<file path="src/rtl/vram_pkg.sv">
`default_nettype none
// ============================================================================
// Module      : vram_pkg
// Description : Shared frame-RAM widths and scheduler state encoding.
// Revision    : 1.0 - initial release
// ============================================================================
package vram_pkg;

    localparam int c_ADDR_W = 15;
    localparam int c_DATA_W = 24;

    typedef enum logic [0:0] {
        ST_IDLE  = 1'b0,
        ST_CLEAR = 1'b1
    } sched_state_e;

endpackage
`default_nettype wire

</file>
<file path="src/rtl/vram_port_sched_sync_fifo.sv">
`default_nettype none
// ============================================================================
// Module      : sync_fifo
// Description : Single-clock FIFO with first-word-fall-through head output.
// Revision    : 1.0 - initial release
// ============================================================================
module sync_fifo #(
    parameter int WIDTH = 24,
    parameter int DEPTH = 4,
    localparam int PTR_W = (DEPTH > 1) ? $clog2(DEPTH) : 1,
    localparam int CNT_W = $clog2(DEPTH + 1)
) (
    input  logic             clk,
    input  logic             reset,
    input  logic             i_push,
    input  logic [WIDTH-1:0] i_wdata,
    input  logic             i_pop,
    output logic [WIDTH-1:0] o_rdata,
    output logic             o_full,
    output logic             o_empty,
    output logic [CNT_W-1:0] o_count
);

    localparam logic [PTR_W-1:0] c_PTR_LAST = PTR_W'(DEPTH - 1);

    logic [WIDTH-1:0] r_mem [DEPTH];
    logic [PTR_W-1:0] r_wr_ptr;
    logic [PTR_W-1:0] r_rd_ptr;
    logic [CNT_W-1:0] r_count;
    logic             w_do_push;
    logic             w_do_pop;

    assign o_full    = (r_count == CNT_W'(DEPTH));
    assign o_empty   = (r_count == '0);
    assign o_count   = r_count;
    assign o_rdata   = r_mem[r_rd_ptr];
    // A full FIFO refuses the push even when the same cycle pops.
    assign w_do_push = i_push & ~o_full;
    assign w_do_pop  = i_pop & ~o_empty;

    always_ff @(posedge clk) begin
        if (w_do_push) begin
            r_mem[r_wr_ptr] <= i_wdata;
        end
    end

    always_ff @(posedge clk or negedge reset) begin
        if (!reset) begin
            r_wr_ptr <= '0;
            r_rd_ptr <= '0;
            r_count  <= '0;
        end else begin
            if (w_do_push) begin
                r_wr_ptr <= (r_wr_ptr == c_PTR_LAST) ? '0 : r_wr_ptr + PTR_W'(1);
            end
            if (w_do_pop) begin
                r_rd_ptr <= (r_rd_ptr == c_PTR_LAST) ? '0 : r_rd_ptr + PTR_W'(1);
            end
            case ({w_do_push, w_do_pop})
                2'b10:   r_count <= r_count + CNT_W'(1);
                2'b01:   r_count <= r_count - CNT_W'(1);
                default: r_count <= r_count;
            endcase
        end
    end

endmodule
`default_nettype wire

</file>
<file path="src/rtl/vram_port_sched.sv">
`default_nettype none
// ============================================================================
// Module      : vram_port_sched
// Description : Frame-RAM port arbiter: VGA reads first, buffered writes, clear.
// Revision    : 1.0 - initial release
// ============================================================================
module vram_port_sched
    import vram_pkg::*;
#(
    parameter int                ADDR_W      = c_ADDR_W,
    parameter int                DATA_W      = c_DATA_W,
    parameter int                FRAME_WORDS = 19200,
    parameter int                FIFO_DEPTH  = 4,
    parameter logic [DATA_W-1:0] CLEAR_VALUE = '0
) (
    input  logic              clk,
    input  logic              reset,
    input  logic              wr_valid,
    input  logic [DATA_W-1:0] wr_data,
    output logic              wr_ready,
    input  logic              frame_restart,
    input  logic              clear_start,
    input  logic              rd_req,
    input  logic [ADDR_W-1:0] rd_addr,
    output logic [DATA_W-1:0] rd_data,
    output logic              rd_valid,
    output logic [ADDR_W-1:0] ram_addr,
    output logic              ram_we,
    output logic [DATA_W-1:0] ram_wdata,
    input  logic [DATA_W-1:0] ram_rdata,
    output logic [ADDR_W-1:0] wr_addr,
    output logic              busy,
    output logic              frame_done,
    output logic              clear_done,
    output logic              overflow
);

    localparam logic [ADDR_W-1:0] c_LAST_ADDR = ADDR_W'(FRAME_WORDS - 1);
    localparam int                c_CNT_W     = $clog2(FIFO_DEPTH + 1);

    sched_state_e      r_state;
    sched_state_e      w_next_state;
    logic [ADDR_W-1:0] r_wr_ptr;
    logic [ADDR_W-1:0] r_clr_ptr;
    logic              r_rd_pend;
    logic              r_rd_valid;
    logic [DATA_W-1:0] r_rd_data;
    logic              r_frame_done;
    logic              r_clear_done;
    logic              r_overflow;

    logic              w_fifo_full;
    logic              w_fifo_empty;
    logic [DATA_W-1:0] w_fifo_head;
    logic [c_CNT_W-1:0] w_fifo_count;
    logic              w_push;
    logic              w_pop;
    logic              w_clr_wr;
    logic              w_clr_last;
    logic              w_wr_last;

    assign wr_ready   = (w_fifo_count < c_CNT_W'(FIFO_DEPTH));
    assign w_push     = wr_valid & ~w_fifo_full;
    // Reads always win; the FIFO drains only in IDLE, the clear only in CLEAR.
    assign w_pop      = ~rd_req & (r_state == ST_IDLE) & ~w_fifo_empty;
    assign w_clr_wr   = ~rd_req & (r_state == ST_CLEAR);
    assign w_clr_last = w_clr_wr & (r_clr_ptr == c_LAST_ADDR);
    assign w_wr_last  = w_pop & (r_wr_ptr == c_LAST_ADDR);

    sync_fifo #(
        .WIDTH (DATA_W),
        .DEPTH (FIFO_DEPTH)
    ) u_wr_fifo (
        .clk     (clk),
        .reset   (reset),
        .i_push  (w_push),
        .i_wdata (wr_data),
        .i_pop   (w_pop),
        .o_rdata (w_fifo_head),
        .o_full  (w_fifo_full),
        .o_empty (w_fifo_empty),
        .o_count (w_fifo_count)
    );

    always_ff @(posedge clk or negedge reset) begin
        if (!reset) begin
            r_state <= ST_IDLE;
        end else begin
            r_state <= w_next_state;
        end
    end

    always_comb begin
        w_next_state = r_state;
        case (r_state)
            ST_IDLE:  if (clear_start) w_next_state = ST_CLEAR;
            ST_CLEAR: if (w_clr_last)  w_next_state = ST_IDLE;
            default:  w_next_state = ST_IDLE;
        endcase
    end

    always_comb begin
        ram_addr  = '0;
        ram_we    = 1'b0;
        ram_wdata = '0;
        busy      = (r_state == ST_CLEAR);
        if (rd_req) begin
            ram_addr = rd_addr;
        end else if (w_pop) begin
            ram_addr  = r_wr_ptr;
            ram_we    = 1'b1;
            ram_wdata = w_fifo_head;
        end else if (w_clr_wr) begin
            ram_addr  = r_clr_ptr;
            ram_we    = 1'b1;
            ram_wdata = CLEAR_VALUE;
        end
    end

    always_ff @(posedge clk or negedge reset) begin
        if (!reset) begin
            r_wr_ptr     <= '0;
            r_clr_ptr    <= '0;
            r_frame_done <= 1'b0;
            r_clear_done <= 1'b0;
            r_overflow   <= 1'b0;
        end else begin
            // Restart and clear completion override the pop increment; the
            // popped word has already been addressed with the old pointer.
            if (w_clr_last || frame_restart) begin
                r_wr_ptr <= '0;
            end else if (w_pop) begin
                r_wr_ptr <= w_wr_last ? '0 : r_wr_ptr + ADDR_W'(1);
            end
            if ((r_state == ST_IDLE) && clear_start) begin
                r_clr_ptr <= '0;
            end else if (w_clr_wr) begin
                r_clr_ptr <= w_clr_last ? '0 : r_clr_ptr + ADDR_W'(1);
            end
            r_frame_done <= w_wr_last;
            r_clear_done <= w_clr_last;
            if (wr_valid && !wr_ready) begin
                r_overflow <= 1'b1;
            end
        end
    end

    always_ff @(posedge clk or negedge reset) begin
        if (!reset) begin
            r_rd_pend  <= 1'b0;
            r_rd_valid <= 1'b0;
            r_rd_data  <= '0;
        end else begin
            r_rd_pend  <= rd_req;
            r_rd_valid <= r_rd_pend;
            if (r_rd_pend) begin
                r_rd_data <= ram_rdata;
            end
        end
    end

    assign rd_data    = r_rd_data;
    assign rd_valid   = r_rd_valid;
    assign wr_addr    = r_wr_ptr;
    assign frame_done = r_frame_done;
    assign clear_done = r_clear_done;
    assign overflow   = r_overflow;

endmodule
`default_nettype wire

</file>
<file path="config.mk">
export PLATFORM = asap7
export DESIGN_NAME = vram_port_sched
export DESIGN_NICKNAME = d
export VERILOG_FILES = /design/src/rtl/vram_pkg.sv /design/src/rtl/vram_port_sched_sync_fifo.sv /design/src/rtl/vram_port_sched.sv
export SDC_FILE = /design/constraint.sdc
export NUM_CORES = 1
export LEC_CHECK = 0
export BUFFER_PORTS_ARGS = -buffer_cell BUFx3_ASAP7_75t_R
export CAP_MARGIN = 10
export CORE_ASPECT_RATIO = 1.5
export CORE_MARGIN = 0.75
export CORE_UTILIZATION = 61
export CORNER = BC
export DETAILED_ROUTE_END_ITERATION = 10
export HOLD_SLACK_MARGIN = 2.0
export PLACE_DENSITY_LB_ADDON = 0.3
export SLEW_MARGIN = 20
export SYNTH_ARGS = -nofsm -noshare
export SYNTH_HDL_FRONTEND = slang
export SYNTH_SLANG_ARGS = --single-unit
</file>
<file path="constraint.sdc">
# times in ps, capacitances in fF
create_clock -name clk -period 410 [get_ports clk]
set_input_delay 102.5 -clock clk [delete_from_list [all_inputs] [get_ports clk]]
set_output_delay 102.5 -clock clk [all_outputs]
set_load 3 [all_outputs]
</file>
# Yosys cells after proc, flatten, opt, wreduce, memory -nomap -nowiden
# Memory sizes are Yosys's and may differ from the RTL's.
# Index checks and enable logic that the tools add are counted.
# word_totals
ram_bits	96
word_cells	69
output_inout_bits	85
memories	1
regBits	67
# op_classes
order_cmp	1
n_addsub	6
n_mux	22
bitwise_logic	12
n_eq_ne	7
n_reduce_logical	8
# memory_table
memory	depth	word_bits	rd	rd_clocked_by_memory_dff	write_ports	line_no	text
u_wr_fifo.r_mem	4	24	1	0	1	vram_port_sched_sync_fifo.sv:26	logic [WIDTH-1:0] r_mem [DEPTH];
# op_table
cell	n
$mux 15	9
$mux 24	2
$add 15x1->15 const B	2
$eq 15x15->1 const B	2
$and 1x1->1	8
$mux 1	7
$eq 2x2->1 const B	3
$pmux 3 s2	1
$reduce_bool 2->1	3
$add 2x1->2 const B	2
$mux 2	2
$not 1->1	4
$add 3x1->3 const B	1
$eq 3x3->1 const B	1
$logic_not 3->1	1
$lt 3x3->1 const B	1
$sub 3x1->3 const B	1
$eq 2x1->1 const B	1
$logic_and 1x1->1	2
$pmux 1 s2	1
$logic_not 1->1	1
$logic_or 1x1->1	1

# Depth between registers and ports, before layout
# Gate-level depths: netlist of run 1.
# logic_depth
depth_word	7
depth_mapped	7
mapped_depth_nobuf	5

# Cells and area by module
# Synthesis of run 1 repeated with hierarchy kept, for this count alone.
# hier_totals
hier_cells	944
hier_area_um2	121.058
# by_module_without_submodules
module	cells_each	n_inst	seq_area_each_um2	area_per_inst_um2
sync_fifo	542	1	30.647	68.759
vram_port_sched	402	1	22.745	52.298

# Least setup slack after synthesis of run 1
# No wires, ideal clock.
# synth_path
path_kind	input -> output
start	input port rd_req
end	output port ram_addr[2]
t_arrival_ps	216.3
path_buffers	2
required_time_ps	307.5
setup_slack_ps	91.2
cell_stages	4
cell_sequence	BUFx2 -> NOR3x1 -> BUFx2 -> AO222x2
# synth_between
elab_chain_cells	5
elab_cells_between_ends	7
cone_classes	3 x mux; 4 x bitwise
# synth_rtl
element	line_no	text
from (decl)	vram_port_sched.sv:23	input logic rd_req,
$not 1->1	vram_port_sched.sv:65, vram_port_sched.sv:66	
$and 1x1->1 (on tied branches)	vram_port_sched.sv:66, vram_port_sched.sv:65	
$mux 15 or $and 1x1->1 (tied branches)	vram_port_sched.sv:113, vram_port_sched.sv:65	
$mux 15	vram_port_sched.sv:109	end else if (w_pop) begin
$mux 15 (*)	vram_port_sched.sv:107	if (rd_req) begin
to (decl)	vram_port_sched.sv:27	output logic [ADDR_W-1:0] ram_addr,
# Mark *: on every way between the ends. The rest lies on a longest branch, timed or not.

# Worst setup path after layout of run 1
# layout_path
start	register u_wr_fifo.r_count[2] (netlist: u_wr_fifo.o_count[2])
end	output port ram_wdata[8]
# layout_between
elab_chain_cells	5
# layout_rtl
element	line_no	text
from (decl)	vram_port_sched_sync_fifo.sv:29	logic [CNT_W-1:0] r_count;
from (signal assigned)	vram_port_sched_sync_fifo.sv:60	2'b10: r_count <= r_count + CNT_W'(1);
from (signal assigned)	vram_port_sched_sync_fifo.sv:61	2'b01: r_count <= r_count - CNT_W'(1);
from (signal assigned)	vram_port_sched_sync_fifo.sv:62	default: r_count <= r_count;
$logic_not 3->1	vram_port_sched_sync_fifo.sv:34	assign o_empty = (r_count == '0);
$not 1->1	vram_port_sched.sv:65	assign w_pop = ~rd_req & (r_state == ST_IDLE) & ~w_fifo_empty;
$and 1x1->1	vram_port_sched.sv:65	
$mux 24	vram_port_sched.sv:109	
$mux 24	vram_port_sched.sv:107	
to (decl)	vram_port_sched.sv:29	output logic [DATA_W-1:0] ram_wdata,
# No other way between the ends.

==> impl_metrics.env, run 1 <==
export IMPL_status="complete, no violations"
export IMPL_synth_flop_cell="DFFHQNx1"
export IMPL_critPathSlowestCell="DFFASRHQNx1"
export IMPL_fp_dieH_um=18.3
export IMPL_r2r_slack_ps=156
export IMPL_setup_viol=0
export IMPL_grt_ovfl_total=0
export IMPL_routedWlPerCell_um=1.80
export IMPL_post_cts_resized=0
export IMPL_critPathMaxStageDelay_ps=60
export IMPL_cts_root_buf="BUFx4"
export IMPL_drc_errors=0
export IMPL_internal_power_w=0.00173
export IMPL_p_seq_share_pct=43.3
export IMPL_power_frac_comb_pct=33.2
export IMPL_async_flop_share_pct=41.1
export IMPL_nets=1130
export IMPL_track_usage_pct=11.6
export IMPL_rr_worst_depth=5
export IMPL_avgSynthCellArea_um2=0.132
export IMPL_top_level_ports=154
export IMPL_dp_cells=1164
export IMPL_crit_required_ps=308
export IMPL_peakVddDrop_mv=10.1
export IMPL_path_max_fanout=20
export IMPL_p_switching_w=0.000795
export IMPL_most_common_layout_cells="BUFx3 (164), AO21x1 (132), INVx1 (122), NOR2x1 (111), DFFHQNx1 (96)"
export IMPL_clkSlewWorstSetupHoldPaths_ps=12
export IMPL_synth_compound_area_share_pct=22.1
export IMPL_row_count=61
export IMPL_yosysSeqAreaShare_pct=46.7
export IMPL_max_freq_mhz=2540
export IMPL_slew_headroom_pct=36.0
export IMPL_drive_gt1_share_pct=33.1
export IMPL_whs_endpoint="overflow$_DFFE_PN0P_"
export IMPL_numClockSinks=163
export IMPL_area_growth_pct=20.0
export IMPL_cts_tree="built"
export IMPL_p_per_area_nw_per_um2=18400
export IMPL_antennaDiodeCount=0
export IMPL_design_core_area_um2=183
export IMPL_numPortBuffers=153
export IMPL_die_area_um2=231
export IMPL_yosysWarnings=1
export IMPL_dr_total_vias=8046
export IMPL_initial_core_util_pct=62.4
export IMPL_hold_depth=1
export IMPL_synthCells=863
export IMPL_chipWidth_um=12.7
export IMPL_tightest_slew_ps=205
export IMPL_criticalPathCategory="flop to output port"
export IMPL_maxCapViolCount=0
export IMPL_reg2reg_to="u_wr_fifo.o_count[0]$_DFFE_PN0P_"
export IMPL_synthesis_area_um2=114
export IMPL_pwr_share_clk_pct=23.6
export IMPL_stdcell_count=1196
export IMPL_drtAntennaViolNets=0
export IMPL_clock_latency_ps=63
export IMPL_swShare_pct=31.5
export IMPL_synthSimpleGateAreaFrac_pct=20.9
export IMPL_place_gp_congestion=0.543
export IMPL_cp_buffers_inverters=2
export IMPL_rsz0062_at_grt="false"
export IMPL_synth_cell_types=34
export IMPL_power_w=0.00253
export IMPL_grt_max_degree=99
export IMPL_vias_per_cell=6.73
export IMPL_finalCritPeriodShare_pct=96.2
export IMPL_cp_common_cell="BUFx3"
export IMPL_crit_chain="AND3x1 > NOR3x1 > BUFx3 > OA21x2 > BUFx3"
export IMPL_drt_pass1_iterations=4
export IMPL_min_period_ps=394
export IMPL_arrival_ps=292
export IMPL_fin_util_pct=74.8
export IMPL_postCtsSetupRepairBufs=0
export IMPL_fin_tns_setup_ps=0
export IMPL_synth_comb_area_leader="compound AO/OA/AOI/OAI gates"
export IMPL_critical_path_top_delay_family="simple AND/OR/NAND/NOR gates"
export IMPL_p_leak_nw=78.1
export IMPL_layout_commonest_cell="BUFx3"
export IMPL_grt_pass1_vias=7533
export IMPL_cts_buffer_depth=2
export IMPL_fin_skew_ps=4.14
export IMPL_finalMaxSlewViolations=0
export IMPL_drtIter0Drc=204
export IMPL_cts_hold_buf=0
export IMPL_dp_hpwl_um=1520
export IMPL_synth_xor_area_share_pct=2.12
export IMPL_start_kind="flop"
export IMPL_synthAdderAreaFrac_pct=0
export IMPL_synth_seq_cells=163
export IMPL_holdCritStartpoint="overflow$_DFFE_PN0P_"
export IMPL_htreeDepth=4
export IMPL_holdWs_ps=38.3
export IMPL_r2r_start="u_wr_fifo.o_count[2]$_DFFE_PN0P_"
export IMPL_worst_setup_path_end_kind="output port"
export IMPL_nFillCells=951
export IMPL_hold_path_class="flop to flop"
export IMPL_numCtsBuffers=17
export IMPL_grt_pass1_wl_um=3530
export IMPL_wl_um=2160
export IMPL_hold_viol=0
==> power by group through the flow <==
| stage | combinational, W | clock [W] | sequential [W] |
|---|---|---|---|
| final | 0.000838 | 0.000596 | 0.00109 |
| after detailed placement | 0.000830 | 0 | 0.00111 |
| after global placement | 0.000825 | 0 | 0.00111 |
| after floorplan | 0.000732 | 0 | 0.00110 |
| after global routing | 0.000879 | 0.000619 | 0.00111 |
| after CTS | 0.000835 | 0.000601 | 0.00109 |
==> per-stage QoR <==
step / area (um^2) / worst slack (ps)
2_1_floorplan: 117 / 91.2
3_3_place_gp: 131 / 44.3
3_5_place_dp: 131 / 41.9
4_1_cts: 137 / 19.1
5_1_grt: 137 / 5.87
6_report: 137 / 15.7
==> sequential cells by signal, summed over array words and instances, names as in the netlist, 2 cells and up <==
signal,cells
u_wr_fifo.r_mem,96
rd_data,24
r_clr_ptr,15
wr_addr,15
u_wr_fifo.o_count,3
u_wr_fifo.r_rd_ptr,2
u_wr_fifo.r_wr_ptr,2
==> kinds of logic (layout without fill, tap and decap cells) <==
kind of cell | after synthesis | count (layout)
xor gates and xnor gates | 15 | 15
and+or+nand+nor | 265 | 265
buffers and inverters | 176 | 321
AOI/OAI and AO/OA | 243 | 243
other | 1 | 67
DFF | 163 | 163
==> Yosys cell counts (2+ instances only) <==
library cell,count,area (um^2)
AND2x2,35,3.06
AND3x1,20,1.75
AND4x1,2,0.204
AND5x1,4,0.467
AO21x1,132,11.5
AO221x1,3,0.437
AO222x2,13,2.27
AO32x1,2,0.233
AOI211x1,3,0.525
BUFx2,52,3.79
DFFASRHQNx1,67,25.4
DFFHQNx1,96,28.0
INVx1,122,5.34
NAND2x1,55,4.81
NOR2x1,111,9.71
OA211x2,54,6.30
OA21x2,29,2.96
OAI21x1,5,0.583
OR2x2,5,0.437
OR3x1,13,1.14
OR3x2,2,0.204
OR3x4,2,0.262
OR4x1,10,1.02
OR5x1,3,0.350
XNOR2x2,14,2.25
==> layer usage <==
layer	wire length, um	track usage [%]
M2	743	24.2
M3	1150	25.3
M4	188	3.22
M5	80	3.77
M6	0	0
M7	0	0
==> final cells by class <==
| type | instances | area, um^2 | share of cell area [%] |
|---|---|---|---|
| Sequential cell | 163 | 53.4 | 38.9 |
| Multi-Input combinational cell | 523 | 51.5 | 37.5 |
| Timing Repair Buffer | 166 | 14.6 | 10.7 |
| Inverter | 123 | 5.39 | 3.93 |
| Clock buffer | 24 | 5.02 | 3.66 |
| Tap cell | 122 | 3.56 | 2.59 |
| Tie cell | 67 | 2.93 | 2.14 |
| Clock inverter | 8 | 0.729 | 0.532 |
==> worst max path at each step <==
stage,end,cells past startpoint,startpoint
floorplan,ram_addr[2],4,rd_req
global placement,ram_wdata[9],5,rd_req
detailed placement,ram_wdata[8],5,rd_req
CTS,ram_wdata[8],5,u_wr_fifo.o_count[2]$_DFFE_PN0P_
global route,ram_wdata[8],5,u_wr_fifo.o_count[2]$_DFFE_PN0P_
finish,ram_wdata[8],5,u_wr_fifo.o_count[2]$_DFFE_PN0P_
(Power assumes the default switching activity.)
==> inputs of run 2 (changes only) <==
CORE_UTILIZATION = 30   (was 61)
RECOVER_POWER = 100   (was unset)
==> run 2 against run 1 <==
  * Utilization down 38 points
  * Critical path type is now primary input to output port
  * Combinational power down 2%
  * Design area up 2.5%
  * Worst hold slack worse by 0.73 ps
  * Global-route usage down 4.6 points
  * Flip-flop and latch count unchanged
  * Sequential power about the same
==> impl_metrics.env, run 2 (synthesized netlist as in run 1, its figures left out) <==
export IMPL_dp_hpwl_um=1670
export IMPL_start_kind="primary input"
export IMPL_htreeDepth=4
export IMPL_track_usage_pct=7.03
export IMPL_worst_setup_path_end_kind="output port"
export IMPL_drtIter0Drc=109
export IMPL_critPathMaxStageDelay_ps=61
export IMPL_most_common_layout_cells="AO21x1 (132), INVx1 (122), NOR2x1 (111), DFFHQNx1 (96), BUFx2 (94)"
export IMPL_grt_ovfl_total=0
export IMPL_chipWidth_um=17.4
export IMPL_crit_required_ps=308
export IMPL_cts_root_buf="BUFx8"
export IMPL_path_max_fanout=22
export IMPL_finalCritPeriodShare_pct=92.4
export IMPL_clkSlewWorstSetupHoldPaths_ps=11
export IMPL_drc_errors=0
export IMPL_hold_viol=0
export IMPL_power_frac_comb_pct=30.4
export IMPL_arrival_ps=276
export IMPL_antennaDiodeCount=0
export IMPL_initial_core_util_pct=30.3
export IMPL_crit_end="ram_addr[0]"
export IMPL_min_period_ps=379
export IMPL_row_count=88
export IMPL_rr_worst_depth=5
export IMPL_status="complete, no violations"
export IMPL_critPathLaunch="rd_req"
export IMPL_die_area_um2=443
export IMPL_grt_pass1_vias=7392
export IMPL_design_core_area_um2=377
export IMPL_layout_commonest_cell="AO21x1"
export IMPL_r2r_slack_ps=134
export IMPL_dp_slack_ps=47.2
export IMPL_cts_hold_buf=0
export IMPL_largest_reg_flops=96
export IMPL_fin_tns_setup_ps=0
export IMPL_clock_latency_ps=63
export IMPL_criticalPathCategory="primary input to output port"
export IMPL_p_seq_share_pct=40.3
export IMPL_drt_pass1_iterations=4
export IMPL_max_freq_mhz=2640
export IMPL_tightest_slew_ps=179
export IMPL_postCtsSetupRepairBufs=0
export IMPL_p_leak_nw=77.5
export IMPL_reg2reg_to="wr_addr[7]$_DFFE_PN0P_"
export IMPL_rsz0062_at_grt="false"
export IMPL_numClockSinks=163
export IMPL_routedWlPerCell_um=2.03
export IMPL_finalMaxSlewViolations=0
export IMPL_internal_power_w=0.00186
export IMPL_grt_pass1_wl_um=3900
export IMPL_grt_max_degree=68
export IMPL_hold_path_class="flop to flop"
export IMPL_wl_um=2530
export IMPL_place_gp_congestion=0.527
export IMPL_cts_tree="built"
export IMPL_fp_dieH_um=25.4
export IMPL_peakVddDrop_mv=5.66
export IMPL_drive_gt1_share_pct=32.9
export IMPL_p_per_area_nw_per_um2=19300
export IMPL_regMostFlops="u_wr_fifo.r_mem"
export IMPL_nFillCells=1847
export IMPL_cp_buffers_inverters=2
export IMPL_numCtsBuffers=17
export IMPL_vias_per_cell=6.35
export IMPL_critical_path_top_delay_family="simple AND/OR/NAND/NOR gates"
export IMPL_maxCapViolCount=0
export IMPL_swShare_pct=31.4
export IMPL_stdcell_count=1248
export IMPL_dp_cells=1215
export IMPL_fin_util_pct=37.3
export IMPL_cts_buffer_depth=2
export IMPL_cp_common_cell="BUFx2"
export IMPL_p_switching_w=0.000851
export IMPL_slew_headroom_pct=44.2
export IMPL_cp_num_cells=5
export IMPL_fin_skew_ps=7.95
export IMPL_top_level_ports=154
export IMPL_crit_chain="BUFx2 > NOR2x1 > AND2x2 > AO221x1 > BUFx2"
export IMPL_worst_slack_ps=31.3
export IMPL_pwr_share_clk_pct=29.3
export IMPL_holdCritStartpoint="overflow$_DFFE_PN0P_"
export IMPL_numPortBuffers=153
export IMPL_critPathSlowestCell="NOR2x1"
export IMPL_dr_total_vias=7925
export IMPL_drtAntennaViolNets=0
export IMPL_r2r_start="busy$_DFF_PN0_"
export IMPL_setup_viol=0
export IMPL_area_growth_pct=23.1
export IMPL_nets=1128
run 2: cell types whose count changed in the layout (fill, tap and decap cells not counted), moves of 2 or more:
cell and delta:
INVx5 -2, BUFx12 +2, INVx3 -3, CKINVDCx5p33 +4, BUFx2 +93, BUFx3 -95
CKINVDCx8 +2, BUFx10 -16, BUFx16f +16
run 2: power by group through the flow:
stage | Clock, W | Combinational (W) | Sequential, W
floorplan | 0 | 0.000732 | 0.00110
global placement | 0 | 0.000829 | 0.00111
detailed placement | 0 | 0.000834 | 0.00111
CTS | 0.000809 | 0.000838 | 0.00109
global route | 0.000828 | 0.000874 | 0.00111
finish | 0.000795 | 0.000825 | 0.00109
run 2: worst register-to-register path, stage delays in order, from the launching register on:
cell,delay [ps]
DFFASRHQNx1,62
NOR2x1,60
AND5x1,56
NAND3x1,25
AND2x2,33
AND3x1,24
run 2: worst min-delay path by stage:
stage	end	slack (ps)	depth (start not counted)
2_1_floorplan	overflow$_DFFE_PN0P_	36	1
3_3_place_gp	overflow$_DFFE_PN0P_	37	1
3_5_place_dp	overflow$_DFFE_PN0P_	38	1
4_1_cts	overflow$_DFFE_PN0P_	38	1
5_1_grt	overflow$_DFFE_PN0P_	39	1
6_report	overflow$_DFFE_PN0P_	38	1
run 2: timing repair:
item / in CTS / in global routing
gates resized for setup: 0 / 1
hold endpoints to repair: 0 / 0
setup endpoints to repair: 0 / 21
run 2: stage by stage:
stage,hold slack [ps],total power [W],instance area (um^2)
finish,37.5,0.00271,141
CTS,37.9,0.00274,142
detailed placement,37.7,0.00194,133
floorplan,35.9,0.00183,117
global route,39.1,0.00281,141
global placement,37.2,0.00194,133
run 2: layer usage:
layer | track usage [%] | routed length (um) | up-vias
M6 | 0 | 0 | 0
M2 | 14.4 | 957 | 4306
M5 | 1.98 | 70 | 0
M3 | 15.0 | 1300 | 362
M1 | - | - | 3181
M4 | 2.76 | 205 | 76
M7 | 0 | 0 | -
run 2: cell type report:
class                   instances  area [um^2]  share of cell area (%)
clock buffers                  22         6.68                    4.75
clock inverters                10         2.55                    1.81
inverters                     123         5.39                    3.84
multi-input cells             523         51.5                    36.6
flip-flops and latches        163         53.4                    38.0
well taps                     176         5.13                    3.65
tie cells                      67         2.93                    2.08
repair buffers                164         13.0                    9.27
==> inputs of run 3 (changes only) <==
--- a/constraint.sdc
+++ b/constraint.sdc
@@ -4,2 +4,2 @@
 set_output_delay 102.5 -clock clk [all_outputs]
-set_load 3 [all_outputs]
+set_load 5 [all_outputs]
==> run 3 against run 2 <==
  * Total power increased by 2.3%
  * Register-to-register slack got worse by 12 ps
  * First-iteration DRC count increased by 86%
  * Critical path depth unchanged
  * Clock power increased by 6.2%
  * Sequential share of layout area decreased by 0.15 points
  * Via count decreased by 1.0%
  * Sequential power about the same
  * Worst hold slack got worse by 0.60 ps
  * Die area unchanged
  * Count of clock-buffer cells in the layout decreased by 1
  * Critical endpoint is now ram_wdata[0]
  * Largest power group unchanged
==> impl_metrics.env, run 3 (synthesized netlist as in run 1, its figures left out) <==
export IMPL_crit_required_ps=308
export IMPL_top_level_ports=154
export IMPL_dr_total_vias=7843
export IMPL_status="complete, no violations"
export IMPL_fin_skew_ps=6.10
export IMPL_max_freq_mhz=2570
export IMPL_cp_num_cells=5
export IMPL_most_common_layout_cells="AO21x1 (132), INVx1 (123), NOR2x1 (111), DFFHQNx1 (96), BUFx3 (93)"
export IMPL_cp_common_cell="BUFx3"
export IMPL_hold_viol=0
export IMPL_drtAntennaViolNets=0
export IMPL_nFillCells=1865
export IMPL_routedWlPerCell_um=2.04
export IMPL_p_per_area_nw_per_um2=19700
export IMPL_min_period_ps=388
export IMPL_hold_path_class="flop to flop"
export IMPL_dp_slack_ps=46.7
export IMPL_cts_hold_buf=0
export IMPL_tightest_slew_ps=285
export IMPL_wl_um=2540
export IMPL_post_cts_resized=0
export IMPL_regArea_um2=53.4
export IMPL_drt_pass1_iterations=4
export IMPL_initial_core_util_pct=30.3
export IMPL_place_gp_congestion=0.537
export IMPL_dp_hpwl_um=1680
export IMPL_worst_setup_path_end_kind="output port"
export IMPL_placed_area_um2=133
export IMPL_layout_commonest_cell="AO21x1"
export IMPL_grt_ovfl_total=0
export IMPL_peakVddDrop_mv=5.48
export IMPL_row_count=88
export IMPL_wl_m2_um=993
export IMPL_cts_buffer_depth=2
export IMPL_antennaDiodeCount=0
export IMPL_numPortBuffers=153
export IMPL_final_area_um2=141
export IMPL_multi_input_area_um2=51.5
export IMPL_holdCritStartpoint="overflow$_DFFE_PN0P_"
export IMPL_die_area_um2=443
export IMPL_reg2reg_to="u_wr_fifo.r_mem[0][9]$_DFFE_PP_"
export IMPL_routed_wl_m4_um=189
export IMPL_r2r_start="u_wr_fifo.o_count[0]$_DFFE_PN0P_"
export IMPL_postCtsSetupRepairBufs=0
export IMPL_finalCritPeriodShare_pct=94.7
export IMPL_p_leak_nw=78.8
export IMPL_start_kind="flop"
export IMPL_critPathSlowestCell="INVx1"
export IMPL_path_max_fanout=25
export IMPL_critPathMaxStageDelay_ps=60
export IMPL_grt_max_degree=68
export IMPL_power_w=0.00277
export IMPL_crit_chain="BUFx3 > INVx1 > OA211x2 > OA21x2 > BUFx3"
export IMPL_design_core_area_um2=377
export IMPL_area_growth_pct=23.5
export IMPL_finalMaxSlewViolations=0
export IMPL_numClockSinks=163
export IMPL_clock_latency_ps=61
export IMPL_worst_slack_ps=21.6
export IMPL_cts_tree="built"
export IMPL_numCtsBuffers=17
export IMPL_track_usage_pct=7.05
export IMPL_htreeDepth=4
export IMPL_fp_dieH_um=25.4
export IMPL_arrival_ps=286
export IMPL_whs_endpoint="overflow$_DFFE_PN0P_"
export IMPL_grt_pass1_wl_um=3920
export IMPL_chipWidth_um=17.4
export IMPL_slew_headroom_pct=10.9
export IMPL_cp_buffers_inverters=3
export IMPL_vias_per_cell=6.30
export IMPL_rr_worst_depth=6
export IMPL_critical_path_top_delay_family="buffers and inverters"
export IMPL_m3_length_um=1280
export IMPL_nets=1125
export IMPL_setup_viol=0
export IMPL_regMostFlops="u_wr_fifo.r_mem"
export IMPL_fin_tns_setup_ps=0
export IMPL_drc_errors=0
export IMPL_criticalPathCategory="flop to output port"
export IMPL_drive_gt1_share_pct=32.6
export IMPL_maxCapViolCount=0
export IMPL_clkSlewWorstSetupHoldPaths_ps=11
export IMPL_r2r_slack_ps=123
export IMPL_cts_root_buf="BUFx8"
export IMPL_largest_reg_flops=96
export IMPL_hold_depth=1
export IMPL_grt_pass1_vias=7554
export IMPL_rsz0062_at_grt="false"
export IMPL_drtIter0Drc=203
==> run 3: cell types whose count changed in the layout (fill, tap and decap cells not counted), sizes merged <==
cell     before  now
CKINVDC       7    6
INV         126  128
BUF         186  182
==> run 3: power by group <==
group	internal (W)	total, W	switching, W
clock network	0.000529	0.000844	0.000315
logic	0.000449	0.000836	0.000387
registers	0.000919	0.00109	0.000174
==> run 3: how the worst max path moves through the flow <==
stage	startpoint	to	slack [ps]
6_report	u_wr_fifo.r_rd_ptr[1]$_DFFE_PN0P_	ram_wdata[0]	22
5_1_grt	u_wr_fifo.r_rd_ptr[1]$_DFFE_PN0P_	ram_wdata[0]	0.08
4_1_cts	u_wr_fifo.r_rd_ptr[1]$_DFFE_PN0P_	ram_wdata[0]	9
3_5_place_dp	rd_req	ram_addr[0]	47
3_3_place_gp	rd_req	ram_addr[0]	47
2_1_floorplan	rd_req	ram_addr[2]	88
==> run 3: cell type report <==
type | instances | share of cell area (%)
clock buffer | 21 | 5.00
clock inverter | 11 | 1.85
inverter | 123 | 3.81
multi-input combinational | 523 | 36.5
sequential | 163 | 37.8
tap | 176 | 3.64
tie | 67 | 2.08
timing repair buffer | 161 | 9.33
==> run 3: metal layers <==
metal | up-vias | part of all wire [%] | track usage, %
M4 | 76 | 7.4 | 2.32
M6 | 0 | 0 | 0
M2 | 4250 | 39 | 14.7
M7 | - | 0 | 0
M3 | 342 | 50 | 15.1
M5 | 0 | 3.2 | 2.11
M1 | 3175 | - | -
==> run 3: stage by stage <==
stage	utilization (%)	hold WS, ps	std cells
after floorplan	-	35.9	929
after global placement	35.1	37.3	1213
after detailed placement	35.1	37.1	1213
after CTS	37.7	37.3	1245
after global routing	37.4	39.4	1245
final	37.4	36.9	1245
